This design was run with a modified .lib file in place of the original IHP SG13G2 PDK's. Gate delays, capacitances and power were changed (see the excerpt below), so these are not the results of the original IHP SG13G2. The PDK's .lef, .gds and wire RC files are unchanged.

--- src/rtl/nn3_mem_arb_pkg.sv ---
// Shared widths, data types and round-robin pointer encoding for the nn3
// scratch-memory arbiter.
package nn3_mem_pkg;

  localparam int AW = 13;
  localparam int DW = 32;

  typedef logic [AW-1:0] addr_t;
  typedef logic [DW-1:0] data_t;

  // Which of loader / writeback gets the write port on the next tie.
  typedef enum logic {
    RR_LD = 1'b0,
    RR_WB = 1'b1
  } rr_ptr_t;

  // The ce starvation counter saturates at 15, so 4 bits cover it.
  localparam int STARVE_W = 4;
  localparam logic [STARVE_W-1:0] STARVE_MAX = 4'd15;

endpackage

--- src/rtl/nn3_mem_arb_if.sv ---
// Requester and memory-side signals of the nn3 scratch-memory arbiter.
//
// Handshake: every requester raises req with its address/data; the arbiter
// answers with a combinational gnt in the same cycle. A request is served on
// a rising clock edge where req and gnt are both high, and adr/wdata are
// sampled at that edge. req does not have to wait for gnt, and a requester
// that is not granted may keep or drop its request.
interface nn3_mem_arb_if #(
  parameter int AW = nn3_mem_pkg::AW,
  parameter int DW = nn3_mem_pkg::DW
);
  import nn3_mem_pkg::*;

  // host config bus
  logic          host_req;
  logic          host_rw;
  logic [AW-1:0] host_adr;
  logic [DW-1:0] host_wdata;
  logic          host_gnt;
  logic          host_rvalid;
  logic [DW-1:0] host_rdata;
  // input-stream loader
  logic          ld_req;
  logic [AW-1:0] ld_adr;
  logic [DW-1:0] ld_wdata;
  logic          ld_gnt;
  // result writeback
  logic          wb_req;
  logic [AW-1:0] wb_adr;
  logic [DW-1:0] wb_wdata;
  logic          wb_gnt;
  // compute engine dual read
  logic          ce_req;
  logic [AW-1:0] ce_adr0;
  logic [AW-1:0] ce_adr1;
  logic          ce_gnt;
  logic          ce_rvalid;
  logic [DW-1:0] ce_rdata0;
  logic [DW-1:0] ce_rdata1;
  // memory side
  logic [AW-1:0] mwadr;
  logic          mwrite;
  logic [DW-1:0] mwdata;
  logic [AW-1:0] mr0;
  logic [AW-1:0] mr1;
  logic [DW-1:0] mrdata0;
  logic [DW-1:0] mrdata1;
  // internal state made visible for checkers
  rr_ptr_t              dbg_rr_ptr;
  logic [STARVE_W-1:0]  dbg_starve;

  // arbiter side
  modport slave (
    input  host_req, host_rw, host_adr, host_wdata,
    output host_gnt, host_rvalid, host_rdata,
    input  ld_req, ld_adr, ld_wdata,
    output ld_gnt,
    input  wb_req, wb_adr, wb_wdata,
    output wb_gnt,
    input  ce_req, ce_adr0, ce_adr1,
    output ce_gnt, ce_rvalid, ce_rdata0, ce_rdata1,
    output mwadr, mwrite, mwdata, mr0, mr1,
    input  mrdata0, mrdata1,
    output dbg_rr_ptr, dbg_starve
  );

  // requesters plus the memory itself
  modport master (
    output host_req, host_rw, host_adr, host_wdata,
    input  host_gnt, host_rvalid, host_rdata,
    output ld_req, ld_adr, ld_wdata,
    input  ld_gnt,
    output wb_req, wb_adr, wb_wdata,
    input  wb_gnt,
    output ce_req, ce_adr0, ce_adr1,
    input  ce_gnt, ce_rvalid, ce_rdata0, ce_rdata1,
    input  mwadr, mwrite, mwdata, mr0, mr1,
    output mrdata0, mrdata1,
    input  dbg_rr_ptr, dbg_starve
  );

endinterface

--- src/rtl/nn3_mem_arb_rr2.sv ---
// Two-requester round-robin (loader vs writeback) for the memory write port.
// The pointer only moves when both sides compete and the port is free;
// a lone requester is granted without disturbing the pointer.
module nn3_rr2
  import nn3_mem_pkg::*;
(
  input  logic    clk,
  input  logic    rst,
  input  logic    en,
  input  logic    req_ld,
  input  logic    req_wb,
  output logic    gnt_ld,
  output logic    gnt_wb,
  output rr_ptr_t ptr
);

  rr_ptr_t ptr_next;

  // pointer register
  always_ff @(posedge clk or posedge rst) begin
    if (rst) begin
      ptr <= RR_LD;
    end else begin
      ptr <= ptr_next;
    end
  end

  // grant selection and next pointer
  always_comb begin
    gnt_ld   = 1'b0;
    gnt_wb   = 1'b0;
    ptr_next = ptr;
    if (en) begin
      if (req_ld && req_wb) begin
        gnt_ld   = (ptr == RR_LD);
        gnt_wb   = (ptr == RR_WB);
        ptr_next = (ptr == RR_LD) ? RR_WB : RR_LD;
      end else begin
        gnt_ld = req_ld;
        gnt_wb = req_wb;
      end
    end
  end

endmodule

--- src/rtl/nn3_mem_arb.sv ---
// Arbiter/scheduler for the nn3 scratch memory: one write port shared by
// host / loader / writeback, read port 0 shared by host and the compute
// engine, read port 1 owned by the compute engine. All memory-side outputs
// are registered; read data returns two cycles after the grant.
module nn3_mem_arb
  import nn3_mem_pkg::*;
#(
  parameter int AW          = nn3_mem_pkg::AW,
  parameter int DW          = nn3_mem_pkg::DW,
  parameter int CE_MAX_WAIT = 4
) (
  input  logic         clk,
  input  logic         rst,
  nn3_mem_arb_if.slave bus
);

  localparam logic [STARVE_W-1:0] CE_LIMIT = STARVE_W'(CE_MAX_WAIT);

  logic                host_wr;
  logic                host_rd;
  logic                ce_force;
  logic                ce_gnt_c;
  logic                host_gnt_c;
  logic                host_rd_go;
  logic                wr_free;
  logic                ld_gnt_c;
  logic                wb_gnt_c;
  rr_ptr_t             rr_ptr;
  logic [STARVE_W-1:0] starve;

  logic                wr_en_q;
  logic [AW-1:0]       wr_adr_q;
  logic [DW-1:0]       wr_data_q;
  logic [AW-1:0]       mr0_q;
  logic [AW-1:0]       mr1_q;
  logic                host_rd_p;
  logic                ce_rd_p;
  logic                host_rvalid_q;
  logic [DW-1:0]       host_rdata_q;
  logic                ce_rvalid_q;
  logic [DW-1:0]       ce_rdata0_q;
  logic [DW-1:0]       ce_rdata1_q;

  // Read port 0 decision: host read wins unless ce has starved long enough.
  // A host write never touches the read ports, so it coexists with ce.
  always_comb begin
    host_wr    = bus.host_req & bus.host_rw;
    host_rd    = bus.host_req & ~bus.host_rw;
    ce_force   = (starve >= CE_LIMIT);
    ce_gnt_c   = bus.ce_req & (~host_rd | ce_force);
    host_rd_go = host_rd & ~ce_gnt_c;
    host_gnt_c = host_wr | host_rd_go;
    wr_free    = ~host_wr;
  end

  // ld/wb share whatever the host write leaves free
  nn3_rr2 u_rr (
    .clk    (clk),
    .rst    (rst),
    .en     (wr_free),
    .req_ld (bus.ld_req),
    .req_wb (bus.wb_req),
    .gnt_ld (ld_gnt_c),
    .gnt_wb (wb_gnt_c),
    .ptr    (rr_ptr)
  );

  // ce starvation counter: counts denied ce cycles, clears when ce is served
  always_ff @(posedge clk or posedge rst) begin
    if (rst) begin
      starve <= '0;
    end else if (ce_gnt_c) begin
      starve <= '0;
    end else if (bus.ce_req && (starve != STARVE_MAX)) begin
      starve <= starve + 4'd1;
    end
  end

  // write stage: one-cycle mwrite pulse per grant, address/data hold when idle
  always_ff @(posedge clk or posedge rst) begin
    if (rst) begin
      wr_en_q   <= 1'b0;
      wr_adr_q  <= '0;
      wr_data_q <= '0;
    end else begin
      wr_en_q <= host_wr | ld_gnt_c | wb_gnt_c;
      if (host_wr) begin
        wr_adr_q  <= bus.host_adr;
        wr_data_q <= bus.host_wdata;
      end else if (ld_gnt_c) begin
        wr_adr_q  <= bus.ld_adr;
        wr_data_q <= bus.ld_wdata;
      end else if (wb_gnt_c) begin
        wr_adr_q  <= bus.wb_adr;
        wr_data_q <= bus.wb_wdata;
      end
    end
  end

  // read address stage: mr1 only moves for ce, both hold when idle
  always_ff @(posedge clk or posedge rst) begin
    if (rst) begin
      mr0_q     <= '0;
      mr1_q     <= '0;
      host_rd_p <= 1'b0;
      ce_rd_p   <= 1'b0;
    end else begin
      host_rd_p <= host_rd_go;
      ce_rd_p   <= ce_gnt_c;
      if (ce_gnt_c) begin
        mr0_q <= bus.ce_adr0;
        mr1_q <= bus.ce_adr1;
      end else if (host_rd_go) begin
        mr0_q <= bus.host_adr;
      end
    end
  end

  // read data stage: capture asynchronous memory data, raise rvalid one cycle
  always_ff @(posedge clk or posedge rst) begin
    if (rst) begin
      host_rvalid_q <= 1'b0;
      host_rdata_q  <= '0;
      ce_rvalid_q   <= 1'b0;
      ce_rdata0_q   <= '0;
      ce_rdata1_q   <= '0;
    end else begin
      host_rvalid_q <= host_rd_p;
      ce_rvalid_q   <= ce_rd_p;
      if (host_rd_p) begin
        host_rdata_q <= bus.mrdata0;
      end
      if (ce_rd_p) begin
        ce_rdata0_q <= bus.mrdata0;
        ce_rdata1_q <= bus.mrdata1;
      end
    end
  end

  assign bus.host_gnt    = host_gnt_c;
  assign bus.ld_gnt      = ld_gnt_c;
  assign bus.wb_gnt      = wb_gnt_c;
  assign bus.ce_gnt      = ce_gnt_c;
  assign bus.mwrite      = wr_en_q;
  assign bus.mwadr       = wr_adr_q;
  assign bus.mwdata      = wr_data_q;
  assign bus.mr0         = mr0_q;
  assign bus.mr1         = mr1_q;
  assign bus.host_rvalid = host_rvalid_q;
  assign bus.host_rdata  = host_rdata_q;
  assign bus.ce_rvalid   = ce_rvalid_q;
  assign bus.ce_rdata0   = ce_rdata0_q;
  assign bus.ce_rdata1   = ce_rdata1_q;
  assign bus.dbg_rr_ptr  = rr_ptr;
  assign bus.dbg_starve  = starve;

endmodule

--- src/flat_wrapper.sv ---
// flat-port wrapper written by rule: the top's interface ports become plain ports
module nn3_mem_arb_flat import nn3_mem_pkg::*;
#(
  parameter int AW          = nn3_mem_pkg::AW,
  parameter int DW          = nn3_mem_pkg::DW,
  parameter int CE_MAX_WAIT = 4
)
  (clk, rst, bus_host_req, bus_host_rw, bus_host_adr, bus_host_wdata, bus_host_gnt, bus_host_rvalid, bus_host_rdata, bus_ld_req, bus_ld_adr, bus_ld_wdata, bus_ld_gnt, bus_wb_req, bus_wb_adr, bus_wb_wdata, bus_wb_gnt, bus_ce_req, bus_ce_adr0, bus_ce_adr1, bus_ce_gnt, bus_ce_rvalid, bus_ce_rdata0, bus_ce_rdata1, bus_mwadr, bus_mwrite, bus_mwdata, bus_mr0, bus_mr1, bus_mrdata0, bus_mrdata1, bus_dbg_rr_ptr, bus_dbg_starve);
  nn3_mem_arb_if #(.AW(AW), .DW(DW)) bus_i ();
  input  logic clk;
  input  logic rst;
  input wire logic [$bits(bus_i.host_req)-1:0] bus_host_req;
  input wire logic [$bits(bus_i.host_rw)-1:0] bus_host_rw;
  input wire logic [$bits(bus_i.host_adr)-1:0] bus_host_adr;
  input wire logic [$bits(bus_i.host_wdata)-1:0] bus_host_wdata;
  output wire logic [$bits(bus_i.host_gnt)-1:0] bus_host_gnt;
  output wire logic [$bits(bus_i.host_rvalid)-1:0] bus_host_rvalid;
  output wire logic [$bits(bus_i.host_rdata)-1:0] bus_host_rdata;
  input wire logic [$bits(bus_i.ld_req)-1:0] bus_ld_req;
  input wire logic [$bits(bus_i.ld_adr)-1:0] bus_ld_adr;
  input wire logic [$bits(bus_i.ld_wdata)-1:0] bus_ld_wdata;
  output wire logic [$bits(bus_i.ld_gnt)-1:0] bus_ld_gnt;
  input wire logic [$bits(bus_i.wb_req)-1:0] bus_wb_req;
  input wire logic [$bits(bus_i.wb_adr)-1:0] bus_wb_adr;
  input wire logic [$bits(bus_i.wb_wdata)-1:0] bus_wb_wdata;
  output wire logic [$bits(bus_i.wb_gnt)-1:0] bus_wb_gnt;
  input wire logic [$bits(bus_i.ce_req)-1:0] bus_ce_req;
  input wire logic [$bits(bus_i.ce_adr0)-1:0] bus_ce_adr0;
  input wire logic [$bits(bus_i.ce_adr1)-1:0] bus_ce_adr1;
  output wire logic [$bits(bus_i.ce_gnt)-1:0] bus_ce_gnt;
  output wire logic [$bits(bus_i.ce_rvalid)-1:0] bus_ce_rvalid;
  output wire logic [$bits(bus_i.ce_rdata0)-1:0] bus_ce_rdata0;
  output wire logic [$bits(bus_i.ce_rdata1)-1:0] bus_ce_rdata1;
  output wire logic [$bits(bus_i.mwadr)-1:0] bus_mwadr;
  output wire logic [$bits(bus_i.mwrite)-1:0] bus_mwrite;
  output wire logic [$bits(bus_i.mwdata)-1:0] bus_mwdata;
  output wire logic [$bits(bus_i.mr0)-1:0] bus_mr0;
  output wire logic [$bits(bus_i.mr1)-1:0] bus_mr1;
  input wire logic [$bits(bus_i.mrdata0)-1:0] bus_mrdata0;
  input wire logic [$bits(bus_i.mrdata1)-1:0] bus_mrdata1;
  output wire logic [$bits(bus_i.dbg_rr_ptr)-1:0] bus_dbg_rr_ptr;
  output wire logic [$bits(bus_i.dbg_starve)-1:0] bus_dbg_starve;
  assign bus_i.host_req = bus_host_req;
  assign bus_i.host_rw = bus_host_rw;
  assign bus_i.host_adr = bus_host_adr;
  assign bus_i.host_wdata = bus_host_wdata;
  assign bus_host_gnt = bus_i.host_gnt;
  assign bus_host_rvalid = bus_i.host_rvalid;
  assign bus_host_rdata = bus_i.host_rdata;
  assign bus_i.ld_req = bus_ld_req;
  assign bus_i.ld_adr = bus_ld_adr;
  assign bus_i.ld_wdata = bus_ld_wdata;
  assign bus_ld_gnt = bus_i.ld_gnt;
  assign bus_i.wb_req = bus_wb_req;
  assign bus_i.wb_adr = bus_wb_adr;
  assign bus_i.wb_wdata = bus_wb_wdata;
  assign bus_wb_gnt = bus_i.wb_gnt;
  assign bus_i.ce_req = bus_ce_req;
  assign bus_i.ce_adr0 = bus_ce_adr0;
  assign bus_i.ce_adr1 = bus_ce_adr1;
  assign bus_ce_gnt = bus_i.ce_gnt;
  assign bus_ce_rvalid = bus_i.ce_rvalid;
  assign bus_ce_rdata0 = bus_i.ce_rdata0;
  assign bus_ce_rdata1 = bus_i.ce_rdata1;
  assign bus_mwadr = bus_i.mwadr;
  assign bus_mwrite = bus_i.mwrite;
  assign bus_mwdata = bus_i.mwdata;
  assign bus_mr0 = bus_i.mr0;
  assign bus_mr1 = bus_i.mr1;
  assign bus_i.mrdata0 = bus_mrdata0;
  assign bus_i.mrdata1 = bus_mrdata1;
  assign bus_dbg_rr_ptr = bus_i.dbg_rr_ptr;
  assign bus_dbg_starve = bus_i.dbg_starve;
  nn3_mem_arb #(.AW(AW), .DW(DW), .CE_MAX_WAIT(CE_MAX_WAIT)) u_core (.clk(clk), .rst(rst), .bus(bus_i));
endmodule
--- config.mk ---
export PLATFORM = ihp-sg13g2
export DESIGN_NAME = nn3_mem_arb_flat
export DESIGN_NICKNAME = d
export VERILOG_FILES = /design/src/rtl/nn3_mem_arb_pkg.sv /design/src/rtl/nn3_mem_arb_if.sv /design/src/rtl/nn3_mem_arb_rr2.sv /design/src/rtl/nn3_mem_arb.sv /design/src/flat_wrapper.sv
export SDC_FILE = /design/constraint.sdc
export NUM_CORES = 1
export LEC_CHECK = 0
export BUFFER_PORTS_ARGS = -buffer_cell sg13g2_buf_2
export CAP_MARGIN = 25
export CORE_ASPECT_RATIO = 0.5
export CORE_MARGIN = 20
export CORE_UTILIZATION = 45
export CTS_CLUSTER_SIZE = 8
export DETAILED_ROUTE_END_ITERATION = 12
export LIB_FILES = /design/modified/sg13g2_stdcell_typ_1p20V_25C.lib
export PLACE_DENSITY = 0.79
export SLEW_MARGIN = 20
export SYNTH_ARGS = -nofsm -noshare
export SYNTH_HDL_FRONTEND = slang
export SYNTH_SLANG_ARGS = --single-unit
--- constraint.sdc ---
create_clock -name clk -period 20.3 [get_ports clk]
set_clock_uncertainty 0.1 [all_clocks]
set_input_delay 4.06 -clock clk [delete_from_list [all_inputs] [get_ports clk]]
set_output_delay 4.06 -clock clk [all_outputs]
set_load 0.005 [all_outputs]
--- ihp-sg13g2_excerpts/config.mk ---
# From ihp-sg13g2/config.mk (excerpt)
# A value set with ?= is a default, which the design's own settings replace.
export DONT_USE_CELLS += \
sg13g2_lgcp_1 \
sg13g2_sighold \
sg13g2_slgcp_1 \
sg13g2_dfrbp_2
export MIN_ROUTING_LAYER    ?= Metal2
export MAX_ROUTING_LAYER    ?= Metal5
--- ihp-sg13g2_excerpts/tech.lef ---
# From ihp-sg13g2/lef/sg13g2_tech.lef (excerpt)
LAYER Metal1
  TYPE ROUTING ;
  DIRECTION HORIZONTAL ;
  PITCH 0.42 ;
  WIDTH 0.16 ;
END Metal1
LAYER Metal2
  TYPE ROUTING ;
  DIRECTION VERTICAL ;
  PITCH 0.48 ;
  WIDTH 0.20 ;
END Metal2
LAYER Metal3
  TYPE ROUTING ;
  DIRECTION HORIZONTAL ;
  PITCH 0.42 ;
  WIDTH 0.20 ;
END Metal3
LAYER Metal4
  TYPE ROUTING ;
  DIRECTION VERTICAL ;
  PITCH 0.48 ;
  WIDTH 0.20 ;
END Metal4
LAYER Metal5
  TYPE ROUTING ;
  DIRECTION HORIZONTAL ;
  PITCH 0.42 ;
  WIDTH 0.20 ;
END Metal5
# From ihp-sg13g2/lef/sg13g2_stdcell.lef (excerpt)
SITE CoreSite
  CLASS CORE ;
  SIZE 0.48 BY 3.78 ;
END CoreSite
--- ihp-sg13g2_excerpts/setRC.tcl ---
# From ihp-sg13g2/setRC.tcl (excerpt)
# Resistance in kohm and capacitance in pF, per um of wire. Final timing uses extracted values instead.
set_layer_rc -layer Metal2 -resistance 2.53519E-03 -capacitance 1.69121E-04
set_layer_rc -layer Metal3 -resistance 1.54329E-03 -capacitance 1.82832E-04
set_layer_rc -layer Metal4 -resistance 6.31424E-04 -capacitance 1.66454E-04
set_layer_rc -layer Metal5 -resistance 6.84051E-04 -capacitance 8.57431E-05
set_wire_rc -signal -resistance 2.07259E-03 -capacitance 1.73072E-04
set_wire_rc -clock -resistance 2.48603E-03 -capacitance 1.44812E-04
--- ihp-sg13g2_excerpts/modified/cells.lib ---
/* modified .lib: these are not the original PDK's values */
/* Excerpt of the modified library that the flow read. It holds, for a selection of cell families,
   the type with the most total area after synthesis (run 1). It also covers part of the worst setup
   path after synthesis (run 1). Delay tables are given for some arcs of that path, cut to the rows
   and columns near its slews and loads. Further tables are examples, with their first few index
   points only. Other cells, attributes and tables are omitted. */
/* /design/modified/sg13g2_stdcell_typ_1p20V_25C.lib (modified) */
library (sg13g2_stdcell_typ_1p20V_25C) {
  delay_model : table_lookup;
  capacitive_load_unit (1,pf);
  leakage_power_unit : "1pW";
  time_unit : "1ns";
  voltage_unit : "1V";
  nom_voltage : 1.2;
  power_lut_template (POWER_7x7ds1) {
    variable_1 : input_transition_time;
    variable_2 : total_output_net_capacitance;
  }
  lu_table_template (TIMING_DELAY_7x7ds1) {
    variable_1 : input_net_transition;
    variable_2 : total_output_net_capacitance;
  }
  power_lut_template (passive_POWER_7x1ds1) {
    variable_1 : input_transition_time;
  }
  cell (sg13g2_a22oi_1) {
    area : 10.8486;
    cell_leakage_power : 199.966;
    pin (Y) {
      direction : "output";
      function : "!((A1*A2)+(B1*B2))";
      max_capacitance : 0.3;
      timing () {
        related_pin : "A1";
        timing_sense : negative_unate;
        timing_type : combinational;
        cell_rise (TIMING_DELAY_7x7ds1) {
          index_1 ("0.0186, 0.0966, 0.174");
          index_2 ("0.001, 0.0234, 0.039");
          values ( \
            "0.0989578, 0.339556, 0.504606", \
            "0.150111, 0.400506, 0.566239", \
            "0.18053, 0.45124, 0.618454" \
          );
        }
      }
    }
    pin (A1) {
      direction : "input";
      capacitance : 0.00344501;
      rise_capacitance : 0.00341943;
      fall_capacitance : 0.00347058;
    }
    pin (A2) {
      direction : "input";
      capacitance : 0.00343622;
      rise_capacitance : 0.00349324;
      fall_capacitance : 0.00337921;
    }
    pin (B1) {
      direction : "input";
      capacitance : 0.00337204;
      rise_capacitance : 0.00352431;
      fall_capacitance : 0.00321978;
    }
    pin (B2) {
      direction : "input";
      capacitance : 0.00334708;
      rise_capacitance : 0.00341746;
      fall_capacitance : 0.00327672;
    }
  }
  cell (sg13g2_and2_1) {
    area : 9.072;
    cell_leakage_power : 129.353;
    pin (X) {
      direction : "output";
      function : "(A*B)";
      max_capacitance : 0.3;
      timing () {
        related_pin : "A";
        timing_sense : positive_unate;
        timing_type : combinational;
        cell_rise (TIMING_DELAY_7x7ds1) {
          index_1 ("0.0186, 0.0966, 0.174");
          index_2 ("0.001, 0.0234");
          values ( \
            "0.08022, 0.163449", \
            "0.11917, 0.203576", \
            "0.144729, 0.230136" \
          );
        }
      }
    }
    pin (A) {
      direction : "input";
      capacitance : 0.00223745;
      rise_capacitance : 0.00223905;
      fall_capacitance : 0.00223585;
    }
    pin (B) {
      direction : "input";
      capacitance : 0.00223179;
      rise_capacitance : 0.00227876;
      fall_capacitance : 0.00218481;
    }
  }
  cell (sg13g2_buf_16) {
    area : 45.36;
    pin (X) {
      direction : "output";
      function : "A";
      max_capacitance : 4.8;
      timing () {
        related_pin : "A";
        timing_sense : positive_unate;
        timing_type : combinational;
        cell_rise (TIMING_DELAY_7x7ds1) {
          index_1 ("0.0186, 0.0966");
          index_2 ("0.001, 0.3744");
          values ( \
            "0.077238, 0.17932", \
            "0.129182, 0.232911" \
          );
        }
      }
    }
    pin (A) {
      direction : "input";
      capacitance : 0.0189254;
      rise_capacitance : 0.0192427;
      fall_capacitance : 0.018608;
    }
  }
  cell (sg13g2_buf_2) {
    area : 9.072;
    cell_leakage_power : 205.146;
    pin (X) {
      direction : "output";
      function : "A";
      max_capacitance : 0.6;
    }
    pin (A) {
      direction : "input";
      capacitance : 0.00290738;
      rise_capacitance : 0.00295593;
      fall_capacitance : 0.00285883;
    }
  }
  cell (sg13g2_dfrbpq_1) {
    area : 48.9888;
    cell_leakage_power : 449.254;
    pin (Q) {
      direction : "output";
      function : "IQ";
      max_capacitance : 0.3;
      timing () {
        related_pin : "CLK";
        timing_sense : non_unate;
        timing_type : rising_edge;
        cell_rise (TIMING_DELAY_7x7ds1) {
          index_1 ("0.0186, 0.0966, 0.174");
          index_2 ("0.001, 0.0234");
          values ( \
            "0.27042, 0.383292", \
            "0.335418, 0.449284", \
            "0.379825, 0.493482" \
          );
        }
      }
    }
    pin (CLK) {
      direction : "input";
      capacitance : 0.00337901;
      rise_capacitance : 0.00362261;
      fall_capacitance : 0.00309481;
      internal_power () {
        rise_power (passive_POWER_7x1ds1) {
          index_1 ("0.0186, 0.0966");
          values ( \
            "0.00927931, 0.00895482" \
          );
        }
      }
    }
    pin (D) {
      direction : "input";
      capacitance : 0.00173194;
      rise_capacitance : 0.00171963;
      fall_capacitance : 0.00174426;
    }
    pin (RESET_B) {
      direction : "input";
      capacitance : 0.00620573;
      rise_capacitance : 0.00621784;
      fall_capacitance : 0.00619562;
    }
    ff (IQ,IQN) {
      clear : "RESET_B'";
      clocked_on : "CLK";
      next_state : "D";
    }
  }
  cell (sg13g2_inv_1) {
    area : 5.4432;
    cell_leakage_power : 79.384;
    pin (Y) {
      direction : "output";
      function : "!(A)";
      max_capacitance : 0.3;
      timing () {
        related_pin : "A";
        timing_sense : negative_unate;
        timing_type : combinational;
        cell_rise (TIMING_DELAY_7x7ds1) {
          index_1 ("0.0186, 0.0966");
          index_2 ("0.001, 0.0234");
          values ( \
            "0.0248833, 0.102725", \
            "0.0481984, 0.154129" \
          );
        }
      }
    }
    pin (A) {
      direction : "input";
      capacitance : 0.00255203;
      rise_capacitance : 0.00259809;
      fall_capacitance : 0.00250598;
    }
  }
  cell (sg13g2_mux2_1) {
    area : 18.144;
    cell_leakage_power : 408.923;
    pin (X) {
      direction : "output";
      function : "(!S*A0)+(S*A1)";
      max_capacitance : 0.3;
      timing () {
        related_pin : "A0";
        timing_sense : positive_unate;
        timing_type : combinational;
        cell_rise (TIMING_DELAY_7x7ds1) {
          index_1 ("0.0186, 0.0966, 0.174");
          index_2 ("0.001, 0.0234");
          values ( \
            "0.144638, 0.273928", \
            "0.209655, 0.339554", \
            "0.253899, 0.385433" \
          );
        }
      }
      internal_power () {
        related_pin : "S";
        rise_power (POWER_7x7ds1) {
          index_1 ("0.0186, 0.0966");
          index_2 ("0.001, 0.0234");
          values ( \
            "0.00762449, 0.00794419", \
            "0.00754776, 0.00785125" \
          );
        }
      }
    }
    pin (A0) {
      direction : "input";
      capacitance : 0.00286397;
      rise_capacitance : 0.0029077;
      fall_capacitance : 0.00282022;
    }
    pin (A1) {
      direction : "input";
      capacitance : 0.00297115;
      rise_capacitance : 0.00301471;
      fall_capacitance : 0.00292759;
    }
    pin (S) {
      direction : "input";
      capacitance : 0.00520182;
      rise_capacitance : 0.00524949;
      fall_capacitance : 0.00515415;
    }
  }
  cell (sg13g2_nand2_1) {
    area : 7.2576;
    cell_leakage_power : 73.9335;
    pin (Y) {
      direction : "output";
      function : "!(A*B)";
      max_capacitance : 0.3;
      internal_power () {
        related_pin : "B";
        rise_power (POWER_7x7ds1) {
          index_1 ("0.0186, 0.0966, 0.174");
          index_2 ("0.001, 0.0234");
          values ( \
            "0.00141943, 0.00152679", \
            "0.00130842, 0.00142773", \
            "0.00139308, 0.00138286" \
          );
        }
      }
    }
    pin (A) {
      direction : "input";
      capacitance : 0.00242418;
      rise_capacitance : 0.00245922;
      fall_capacitance : 0.00238914;
    }
    pin (B) {
      direction : "input";
      capacitance : 0.00250162;
      rise_capacitance : 0.00260067;
      fall_capacitance : 0.00240257;
    }
  }
  cell (sg13g2_nand2b_2) {
    area : 14.5152;
    pin (Y) {
      direction : "output";
      function : "!(!A_N*B)";
      max_capacitance : 0.6;
      timing () {
        related_pin : "A_N";
        timing_sense : positive_unate;
        timing_type : combinational;
        cell_fall (TIMING_DELAY_7x7ds1) {
          index_1 ("0.0186, 0.0966");
          index_2 ("0.001, 0.0468, 0.078");
          values ( \
            "0.119583, 0.267291, 0.362063", \
            "0.17379, 0.321816, 0.41671" \
          );
        }
      }
    }
    pin (A_N) {
      direction : "input";
      capacitance : 0.00184773;
      rise_capacitance : 0.00187496;
      fall_capacitance : 0.00182052;
    }
    pin (B) {
      direction : "input";
      capacitance : 0.00471715;
      rise_capacitance : 0.00479504;
      fall_capacitance : 0.00463927;
    }
  }
  cell (sg13g2_nor2_1) {
    area : 7.2576;
    cell_leakage_power : 124.385;
    pin (Y) {
      direction : "output";
      function : "!(A+B)";
      max_capacitance : 0.3;
      timing () {
        related_pin : "A";
        timing_sense : negative_unate;
        timing_type : combinational;
        cell_rise (TIMING_DELAY_7x7ds1) {
          index_1 ("0.0186, 0.0966, 0.174");
          index_2 ("0.001, 0.0234, 0.039");
          values ( \
            "0.0650192, 0.268021, 0.407179", \
            "0.101696, 0.316262, 0.455888", \
            "0.121625, 0.358354, 0.49976" \
          );
        }
      }
    }
    pin (A) {
      direction : "input";
      capacitance : 0.00328393;
      rise_capacitance : 0.00325315;
      fall_capacitance : 0.00331471;
    }
    pin (B) {
      direction : "input";
      capacitance : 0.00315258;
      rise_capacitance : 0.00323219;
      fall_capacitance : 0.00307297;
    }
  }
  cell (sg13g2_o21ai_1) {
    area : 9.072;
    cell_leakage_power : 210.222;
    pin (Y) {
      direction : "output";
      function : "!((A1+A2)*B1)";
      max_capacitance : 0.3;
      timing () {
        related_pin : "A2";
        timing_sense : negative_unate;
        timing_type : combinational;
        cell_rise (TIMING_DELAY_7x7ds1) {
          index_1 ("0.0186, 0.0966");
          index_2 ("0.001, 0.0234");
          values ( \
            "0.0924044, 0.341855", \
            "0.138878, 0.398147" \
          );
        }
      }
    }
    pin (A1) {
      direction : "input";
      capacitance : 0.00276467;
      rise_capacitance : 0.00284063;
      fall_capacitance : 0.00268871;
    }
    pin (A2) {
      direction : "input";
      capacitance : 0.00273929;
      rise_capacitance : 0.00289258;
      fall_capacitance : 0.002586;
    }
    pin (B1) {
      direction : "input";
      capacitance : 0.0026319;
      rise_capacitance : 0.00270569;
      fall_capacitance : 0.0025581;
    }
  }
  cell (sg13g2_or2_1) {
    area : 9.072;
    cell_leakage_power : 158.555;
    pin (X) {
      direction : "output";
      function : "(A+B)";
      max_capacitance : 0.3;
      timing () {
        related_pin : "A";
        timing_sense : positive_unate;
        timing_type : combinational;
        cell_rise (TIMING_DELAY_7x7ds1) {
          index_1 ("0.0186, 0.0966, 0.174");
          index_2 ("0.001, 0.0234");
          values ( \
            "0.0738404, 0.160267", \
            "0.122525, 0.209637", \
            "0.153921, 0.242172" \
          );
        }
      }
    }
    pin (A) {
      direction : "input";
      capacitance : 0.00214781;
      rise_capacitance : 0.00213959;
      fall_capacitance : 0.00215603;
    }
    pin (B) {
      direction : "input";
      capacitance : 0.00199849;
      rise_capacitance : 0.0020436;
      fall_capacitance : 0.00195338;
    }
  }
  cell (sg13g2_xnor2_1) {
    area : 14.5152;
    cell_leakage_power : 214.244;
    pin (Y) {
      direction : "output";
      function : "!(A^B)";
      max_capacitance : 0.3;
      timing () {
        related_pin : "A";
        timing_sense : non_unate;
        timing_type : combinational;
        cell_rise (TIMING_DELAY_7x7ds1) {
          index_1 ("0.0186, 0.0966");
          index_2 ("0.001, 0.0234");
          values ( \
            "0.0582038, 0.199464", \
            "0.0876734, 0.233884" \
          );
        }
      }
    }
    pin (A) {
      direction : "input";
      capacitance : 0.00477852;
      rise_capacitance : 0.00480673;
      fall_capacitance : 0.00475031;
    }
    pin (B) {
      direction : "input";
      capacitance : 0.00432506;
      rise_capacitance : 0.00434317;
      fall_capacitance : 0.00430696;
    }
  }
}
Results with the modified .lib:
* Cells and area after synthesis (run 1), for the excerpt's cell types *
cells by type
  library cell                   number  area (um2)
  dfrbpq_1                       177     8,671.0
  mux2_1                         110     1,995.8
  nand2_1                        95      689.5
  a22oi_1                        58      629.2
  o21ai_1                        60      544.3
  buf_2                          23      208.7
  inv_1                          16      87.1
  buf_16                         1       45.4
  and2_1                         2       18.1
  or2_1                          2       18.1
  nand2b_2                       1       14.5
  nor2_1                         2       14.5
  xnor2_1                        1       14.5
  types not in the excerpt (13)  81      754.8
  total                          629     13,705.6

* Worst setup path after synthesis (run 1), arc by arc *
No wires, ideal clock.

launch
  path kind = input to output
  input arrival = 4.0600 ns

arc by arc
  library cell  timing arc  edges       input slew (ns)  fanout  output load (pF)  arc delay (ns)
  nand2b_2      A_N->Y      fall->fall  0.0000           4       0.0146            0.1504
  o21ai_1       A2->Y       fall->rise  0.0822           1       0.0097            0.2299
  buf_8         A->X        rise->rise  0.2156           10      0.0642            0.2125
  buf_16        A->X        rise->rise  0.0723           10      0.0430            0.1246
  o21ai_1       A2->Y       rise->fall  0.0373           1       0.0025            0.0812
  inv_1         A->Y        fall->rise  0.0528           1       0.0050            0.0512

end of the path
  arrival time = 4.9100 ns
  data required time = 16.1400 ns
  path slack = 11.2300 ns

Results with the modified .lib:
==> run_results.csv, run 1 <==
group,metric,value,unit
setup_path,reg2reg_depth,6,
sta,maxSlewHeadroom,0.751,
floorplan,dieArea,46900,sq um
finish,area_growth,40.8,%
yosys,ys_seq_elements,177,
hold_path,hold_path.class,"register to register",
finish,finalNetCount,1360,
setup_path,start_kind,"input pin",
status,run_status,"finished with violations",
yosys,synthCells,629,
routing,route.vias.total,6943,
floorplan,die_w,287,microns
hold_path,worstHoldStart,"u_core.bus.dbg_starve[3]",
sta,whs,0.434,ns
routing,via_per_inst,6.09,
clocking,htree_levels,5,
floorplan,rows,31,
placement,place_ws,10.79,ns
finish,mostFrequentLayoutCell,"buf_2",
clocking,insertion_delay,0.56,ns
finish,layout_common_cells,"buf_2, dfrbpq_1, mux2_1",
power,power_leakage,803,nW
global_routing,grt_pass1_vias,7165,
power,peakVddDrop,0.671,mV
setup_path,crit_type,"input pin to output pin",
global_routing,grt_overflow,0,
power,p_int,0.715,mW
hold_path,whs_endpoint,"u_core.bus.dbg_starve[3]",
finish,drive_above_1_share,0.419,
clocking,cts.reportedPaths.clkPinSlew,0.04,ns
routing,drt_iter0_markers,430,
yosys,yosysTopAreaCell,"dfrbpq_1",
clocking,cts_tree,"built",
sta,worst_pin_slew,0.625,ns
routing,ant_nets,0,
yosys,synthFlopType,"dfrbpq_1",
power,p_clk_frac,0.377,
clocking,root_buffer,"buf_8",
yosys,synth_cell_types,26,
sta,fin_crit,9.50,ns
yosys,syn-cell-area,13700,sq um
yosys,ys_top_cells_by_area,"dfrbpq_1, mux2_1, nand2_1",
yosys,synth_warnings,1,
sta,fmax,105,MHz
setup_path,rrSetupSlack,17.32,ns
routing,post_drt_wl_per_cell,36.0,microns
global_routing,antenna_found_initial,0,
yosys,avgSynthCellArea,21.8,sq um
clocking,cts_hold_buf,0,
sta,setup_ws,10.80,ns
placement,portBuffers,410,
yosys,synth_top_area_frac,0.633,
power,p_switching,0.208,mW
placement,dp_hpwl,34200,microns
clocking,cts_resized,0,
clocking,clock_path_buffers,3,
floorplan,core,28900,sq um
floorplan,nWellTaps,0,
sta,timing_hold_violations_final,0,
floorplan,io_pins,411,
sta,rsz0062_at_grt,"no",
yosys,yosysSeqAreaShare,0.633,
hold_path,holdPathStages,1,
setup_path,timing.rr.start,"u_core.bus.dbg_starve[2]",
yosys,synthesis.nets,861,
finish,regArea,8670,sq um
power,p_seq_frac,0.496,
finish,diodes,0,
setup_path,worstPathRequired,16.14,ns
sta,slew_violations,0,
clocking,clkSinkCount,177,
job,maxCapViolCount,0,
sta,setup_viol_count_final,0,
global_routing,grt_usage,0.111,
status,violations,"max-fanout violations",
routing,wirelength,41100,microns
power,combinationalPowerShare,0.127,
global_routing,grt_pass1_wl,58300,microns
floorplan,initial_core_util,0.475,
power,switching_share,0.225,
global_routing,grt_max_degree,17,
clocking,cts_setup_buffers,0,
routing,drc,0,
sta,tns,0,ns
setup_path,reg2reg_to,"u_core.bus.mr1[0]",
finish,multi_input_area,4470,sq um
setup_path,endpoint_kind,"output pin",
sta,fin_crit_sh,0.468,
setup_path,crit_fanout,7,
power,powerDensity,47.9,nW/um^2
setup_path,cp_data_arrival_time,5.34,ns
finish,nFillCells,1352,
sta,drv_fanout,1,
routing,dr.pass1.iters,5,
clocking,numCtsBuffers,49,
placement,gp_congestion,0.582,
floorplan,die_h,163,microns
-- metrics by stage --
step | util | area, sq um | cells | total power, mW
after floorplan | - | 13700 | 629 | 0.513
after global placement | 0.609 | 17600 | 1077 | 0.575
after detailed placement | 0.609 | 17600 | 1077 | 0.579
after CTS | 0.669 | 19300 | 1141 | 0.928
after global routing | 0.669 | 19300 | 1141 | 0.955
final | 0.669 | 19300 | 1141 | 0.924
-- cells in the mapped netlist (all sizes together), types with 2 or more instances --
cell / instances
nand3: 2
and2: 2
or2: 2
mux2: 110
a21oi: 47
dfrbpq: 177
o21ai: 60
nand2: 95
a22oi: 58
nand2b: 3
nor2b: 2
inv: 17
nor2: 2
buf: 48
-- worst max path at each step --
stage                startpoint                      end  slack (ns)  cells after the start
detailed placement  bus_host_rw             bus_host_gnt       10.79                      6
global route        bus_host_rw             bus_host_gnt       10.69                      6
global placement    bus_host_rw             bus_host_gnt       10.80                      6
floorplan                   rst  u_core.bus.ce_rdata0[0]       10.84                      1
CTS                 bus_host_rw             bus_host_gnt       10.79                      6
finish              bus_host_rw             bus_host_gnt       10.80                      6
-- final cells by class --
| cell class | count | area share |
|---|---|---|
| Sequential cell | 177 | 0.449 |
| Multi-Input combinational cell | 387 | 0.231 |
| Timing Repair Buffer | 496 | 0.225 |
| Clock buffer | 64 | 0.0892 |
| Inverter | 17 | 0.00489 |
-- power by group through the flow --
stage,Sequential (mW),Combinational [mW],Clock [mW]
2_1_floorplan,0.465,0.0485,0
3_3_place_gp,0.461,0.115,0
3_5_place_dp,0.462,0.117,0
4_1_cts,0.458,0.118,0.352
5_1_grt,0.461,0.128,0.366
6_report,0.458,0.117,0.349
-- worst max-delay path, cell delays in order --
cell	delay [ns]
buf_2	0.09
nand2b_2	0.21
o21ai_1	0.58
o21ai_1	0.20
inv_1	0.07
buf_2	0.12
-- logic make-up after synthesis --
kind of cell / synth area share
muxes: 0.146
and+or+nand+nor: 0.0609
xor gates and xnor gates: 0.00212
AOI/OAI and AO/OA: 0.117
DFF: 0.633
buffers and inverters: 0.0416
-- layer usage --
layer	part of all wire	vias to the layer above	wire length (microns)	track usage
Metal2	0.62	3352	25400	0.325
Metal1	-	3371	-	-
Metal3	0.33	218	13800	0.136
Metal5	0	-	0	0
Metal4	0.048	2	1960	0.00648
-- state kept, by name, summed over array words and instances, names as in the netlist --
name and count:
u_core.bus.ce_rdata0 32, u_core.bus.ce_rdata1 32, u_core.bus.ce_rvalid 1, u_core.bus.dbg_starve 4, u_core.bus.host_rdata 32, u_core.bus.host_rvalid 1, u_core.bus.mr0 13, u_core.bus.mr1 13
u_core.bus.mwadr 13, u_core.bus.mwdata 32, u_core.bus.mwrite 1, u_core.ce_rd_p 1, u_core.host_rd_p 1, u_core.u_rr.ptr 1
Note: power is estimated with default switching activity, not from simulation.
==> run 2: changes to the inputs <==
- ABC_AREA: not set -> 1
- CORE_UTILIZATION: 45 -> 44
- PLACE_DENSITY: 0.79 -> 0.78
- clock period: 20.3 -> 7.77 ns (I/O delays scaled with it)
Results with the modified .lib:
==> run 2 against run 1 <==
The run still ends with max-fanout violations unresolved. Core utilization fell by 5.5 points. Synthesized cell count up 30%. Global-route usage is 0.52 points lower. Routed wire length up 6.3%. Critical endpoint unchanged. Area after synthesis increased by 12%. Critical path depth up 2. First-iteration DRC count grew 24%. Via count grew 14%.
==> run_results.csv, run 2 <==
group,metric,value,unit
status,run_status,"finished with violations",
status,violations,"max-fanout violations",
yosys,yosys.cell_count.top_type,"dfrbpq_1",
floorplan,core,33800,sq um
finish,drive_above_1_share,0.416,
yosys,synthCells,819,
clocking,root_buffer,"buf_8",
yosys,synth_cell_types,21,
floorplan,rows,34,
routing,post_drt_wl_per_cell,32.6,microns
clocking,htree_levels,5,
yosys,yosysSeqAreaShare,0.567,
clocking,cts_tree,"built",
floorplan,die_w,304,microns
routing,drc,0,
clocking,clock_path_buffers,3,
setup_path,critical-path-max-stage-delay,0.22,ns
clocking,cts.reportedPaths.clkPinSlew,0.04,ns
placement,portBuffers,410,
routing,wirelength,43700,microns
routing,route.vias.total,7888,
setup_path,cp_data_arrival_time,2.66,ns
sta,worst_pin_slew,0.403,ns
clocking,cts_setup_buffers,0,
finish,mostFrequentLayoutCell,"buf_2",
yosys,synthesis.nets,1051,
floorplan,nWellTaps,0,
sta,fin_crit_sh,0.555,
global_routing,grt_pass1_wl,62700,microns
yosys,ys_seq_elements,177,
sta,rsz0062_at_grt,"no",
placement,placed_cell_area,19000,sq um
yosys,synth_warnings,1,
placement,dp_hpwl,36600,microns
setup_path,cp_cell_sequence,"buf_2 -> inv_1 -> nand2_1 -> nand2b_1 -> nand2_1 -> nand2b_1 -> nand2_1 -> buf_2",
finish,post-route-cell-area,20800,sq um
finish,instances_no_fill,1340,
global_routing,grt_pass1_vias,7865,
global_routing,antenna_found_initial,0,
job,maxCapViolCount,0,
sta,drv_fanout,1,
yosys,synth_top_area_frac,0.567,
floorplan,die_h,172,microns
hold_path,hold_path.class,"register to register",
power,power_leakage,1010,nW
setup_path,crit_type,"input pin to output pin",
power,powerDensity,119,nW/um^2
global_routing,grt_max_degree,17,
sta,tns,0,ns
yosys,avgSynthCellArea,18.7,sq um
placement,gp_congestion,0.522,
floorplan,io_pins,411,
finish,area_growth,35.8,%
placement,place_inst,1276,
setup_path,endpoint_kind,"output pin",
power,peakVddDrop,1.85,mV
global_routing,grt_usage,0.106,
routing,via_per_inst,5.89,
finish,layout_common_cells,"buf_2, dfrbpq_1, nand2_1",
floorplan,dieArea,52200,sq um
yosys,synthFlopType,"dfrbpq_1",
setup_path,start_kind,"input pin",
sta,fin_crit,4.31,ns
floorplan,initial_core_util,0.452,
yosys,synth_common_cells,"dfrbpq_1, nand2_1, mux2_1, nand2_2, nand3_1",
yosys,ys_top_cells_by_area,"dfrbpq_1, mux2_1, nand2_1",
routing,ant_nets,0,
routing,dr.pass1.iters,5,
sta,maxSlewHeadroom,0.839,
sta,fmax,232,MHz
clocking,cts_hold_buf,0,
sta,setup_viol_count_final,0,
finish,nFillCells,1713,
finish,regArea,8670,sq um
finish,finalNetCount,1559,
finish,diodes,0,
finish,multi_input_area,5490,sq um
sta,timing_hold_violations_final,0,
clocking,insertion_delay,0.55,ns
setup_path,worstPathRequired,6.12,ns
power,p_total,2.47,mW
clocking,numCtsBuffers,49,
clocking,clkSinkCount,177,
setup_path,cp_slowest_cell,"nand2b_1",
routing,drt_iter0_markers,533,
setup_path,crit_fanout,6,
clocking,cts_resized,0,
setup_path,crit_top_cell,"nand2_1",
sta,slew_violations,0,
global_routing,grt_overflow,0,
yosys,syn-cell-area,15300,sq um
yosys,yosysTopAreaCell,"dfrbpq_1",
==> run 2: area by class of cell <==
| cell class | count | area share |
|---|---|---|
| Clock buffer | 64 | 0.0829 |
| Inverter | 70 | 0.0188 |
| Sequential cell | 177 | 0.418 |
| Timing Repair Buffer | 516 | 0.216 |
| Multi-Input combinational cell | 513 | 0.265 |
==> run 2: critical path: cells and delay by family <==
| kind | cells | cell delay, ns |
|---|---|---|
| buffers and inverters | 3 | 0.29 |
| and+or+nand+nor | 5 | 0.82 |
==> run 2: cells by family (layout without fill, tap and decap cells) <==
| family | count (synthesis) | after routing | synth area share |
|---|---|---|---|
| simple gates | 357 | 357 | 0.209 |
| flops | 177 | 177 | 0.567 |
| buf+inv | 129 | 650 | 0.0735 |
| compound gates | 59 | 59 | 0.0350 |
| mux | 96 | 96 | 0.114 |
| xor+xnor | 1 | 1 | 0.000949 |
==> run 2: path summary, 6_finish.rpt <==
kind	startpoint	slack (ns)	to	depth (start not counted)
setup / recovery	bus_host_rw	3.46	bus_host_gnt	8
hold / removal	u_core.bus.mwdata[6]	0.42	u_core.bus.mwdata[6]	2
setup reg to reg	u_core.ce_rd_p	5.28	u_core.bus.ce_rdata1[7]	4
hold reg to reg	u_core.bus.mwdata[6]	0.42	u_core.bus.mwdata[6]	2
max in group asynchronous	rst	4.26	u_core.bus.ce_rdata1[13]	7
min in group asynchronous	rst	1.42	u_core.bus.ce_rdata0[9]	2
==> run 2: per-stage QoR <==
step                hold slack [ns]  utilization  setup WS [ns]
floorplan                     0.243            -          0.812
global placement              0.392        0.563           3.38
detailed placement            0.396        0.563           3.37
CTS                           0.421        0.614           3.36
global route                  0.438        0.614           3.26
finish                        0.417        0.614           3.46
==> run 2: metal layers <==
metal / vias up / track usage / routed length, microns
Metal3: 307 / 0.111 / 12600
Metal5: - / 0 / 0
Metal2: 3698 / 0.336 / 28200
Metal4: 0 / 0.00828 / 2910
Metal1: 3883 / - / -
==> run 2: report_power, final <==
group	internal, mW	switching (mW)	total, mW
logic	0.158	0.188	0.347
registers	1.16	0.0496	1.21
clock network	0.575	0.340	0.916
total	1.89	0.578	2.47
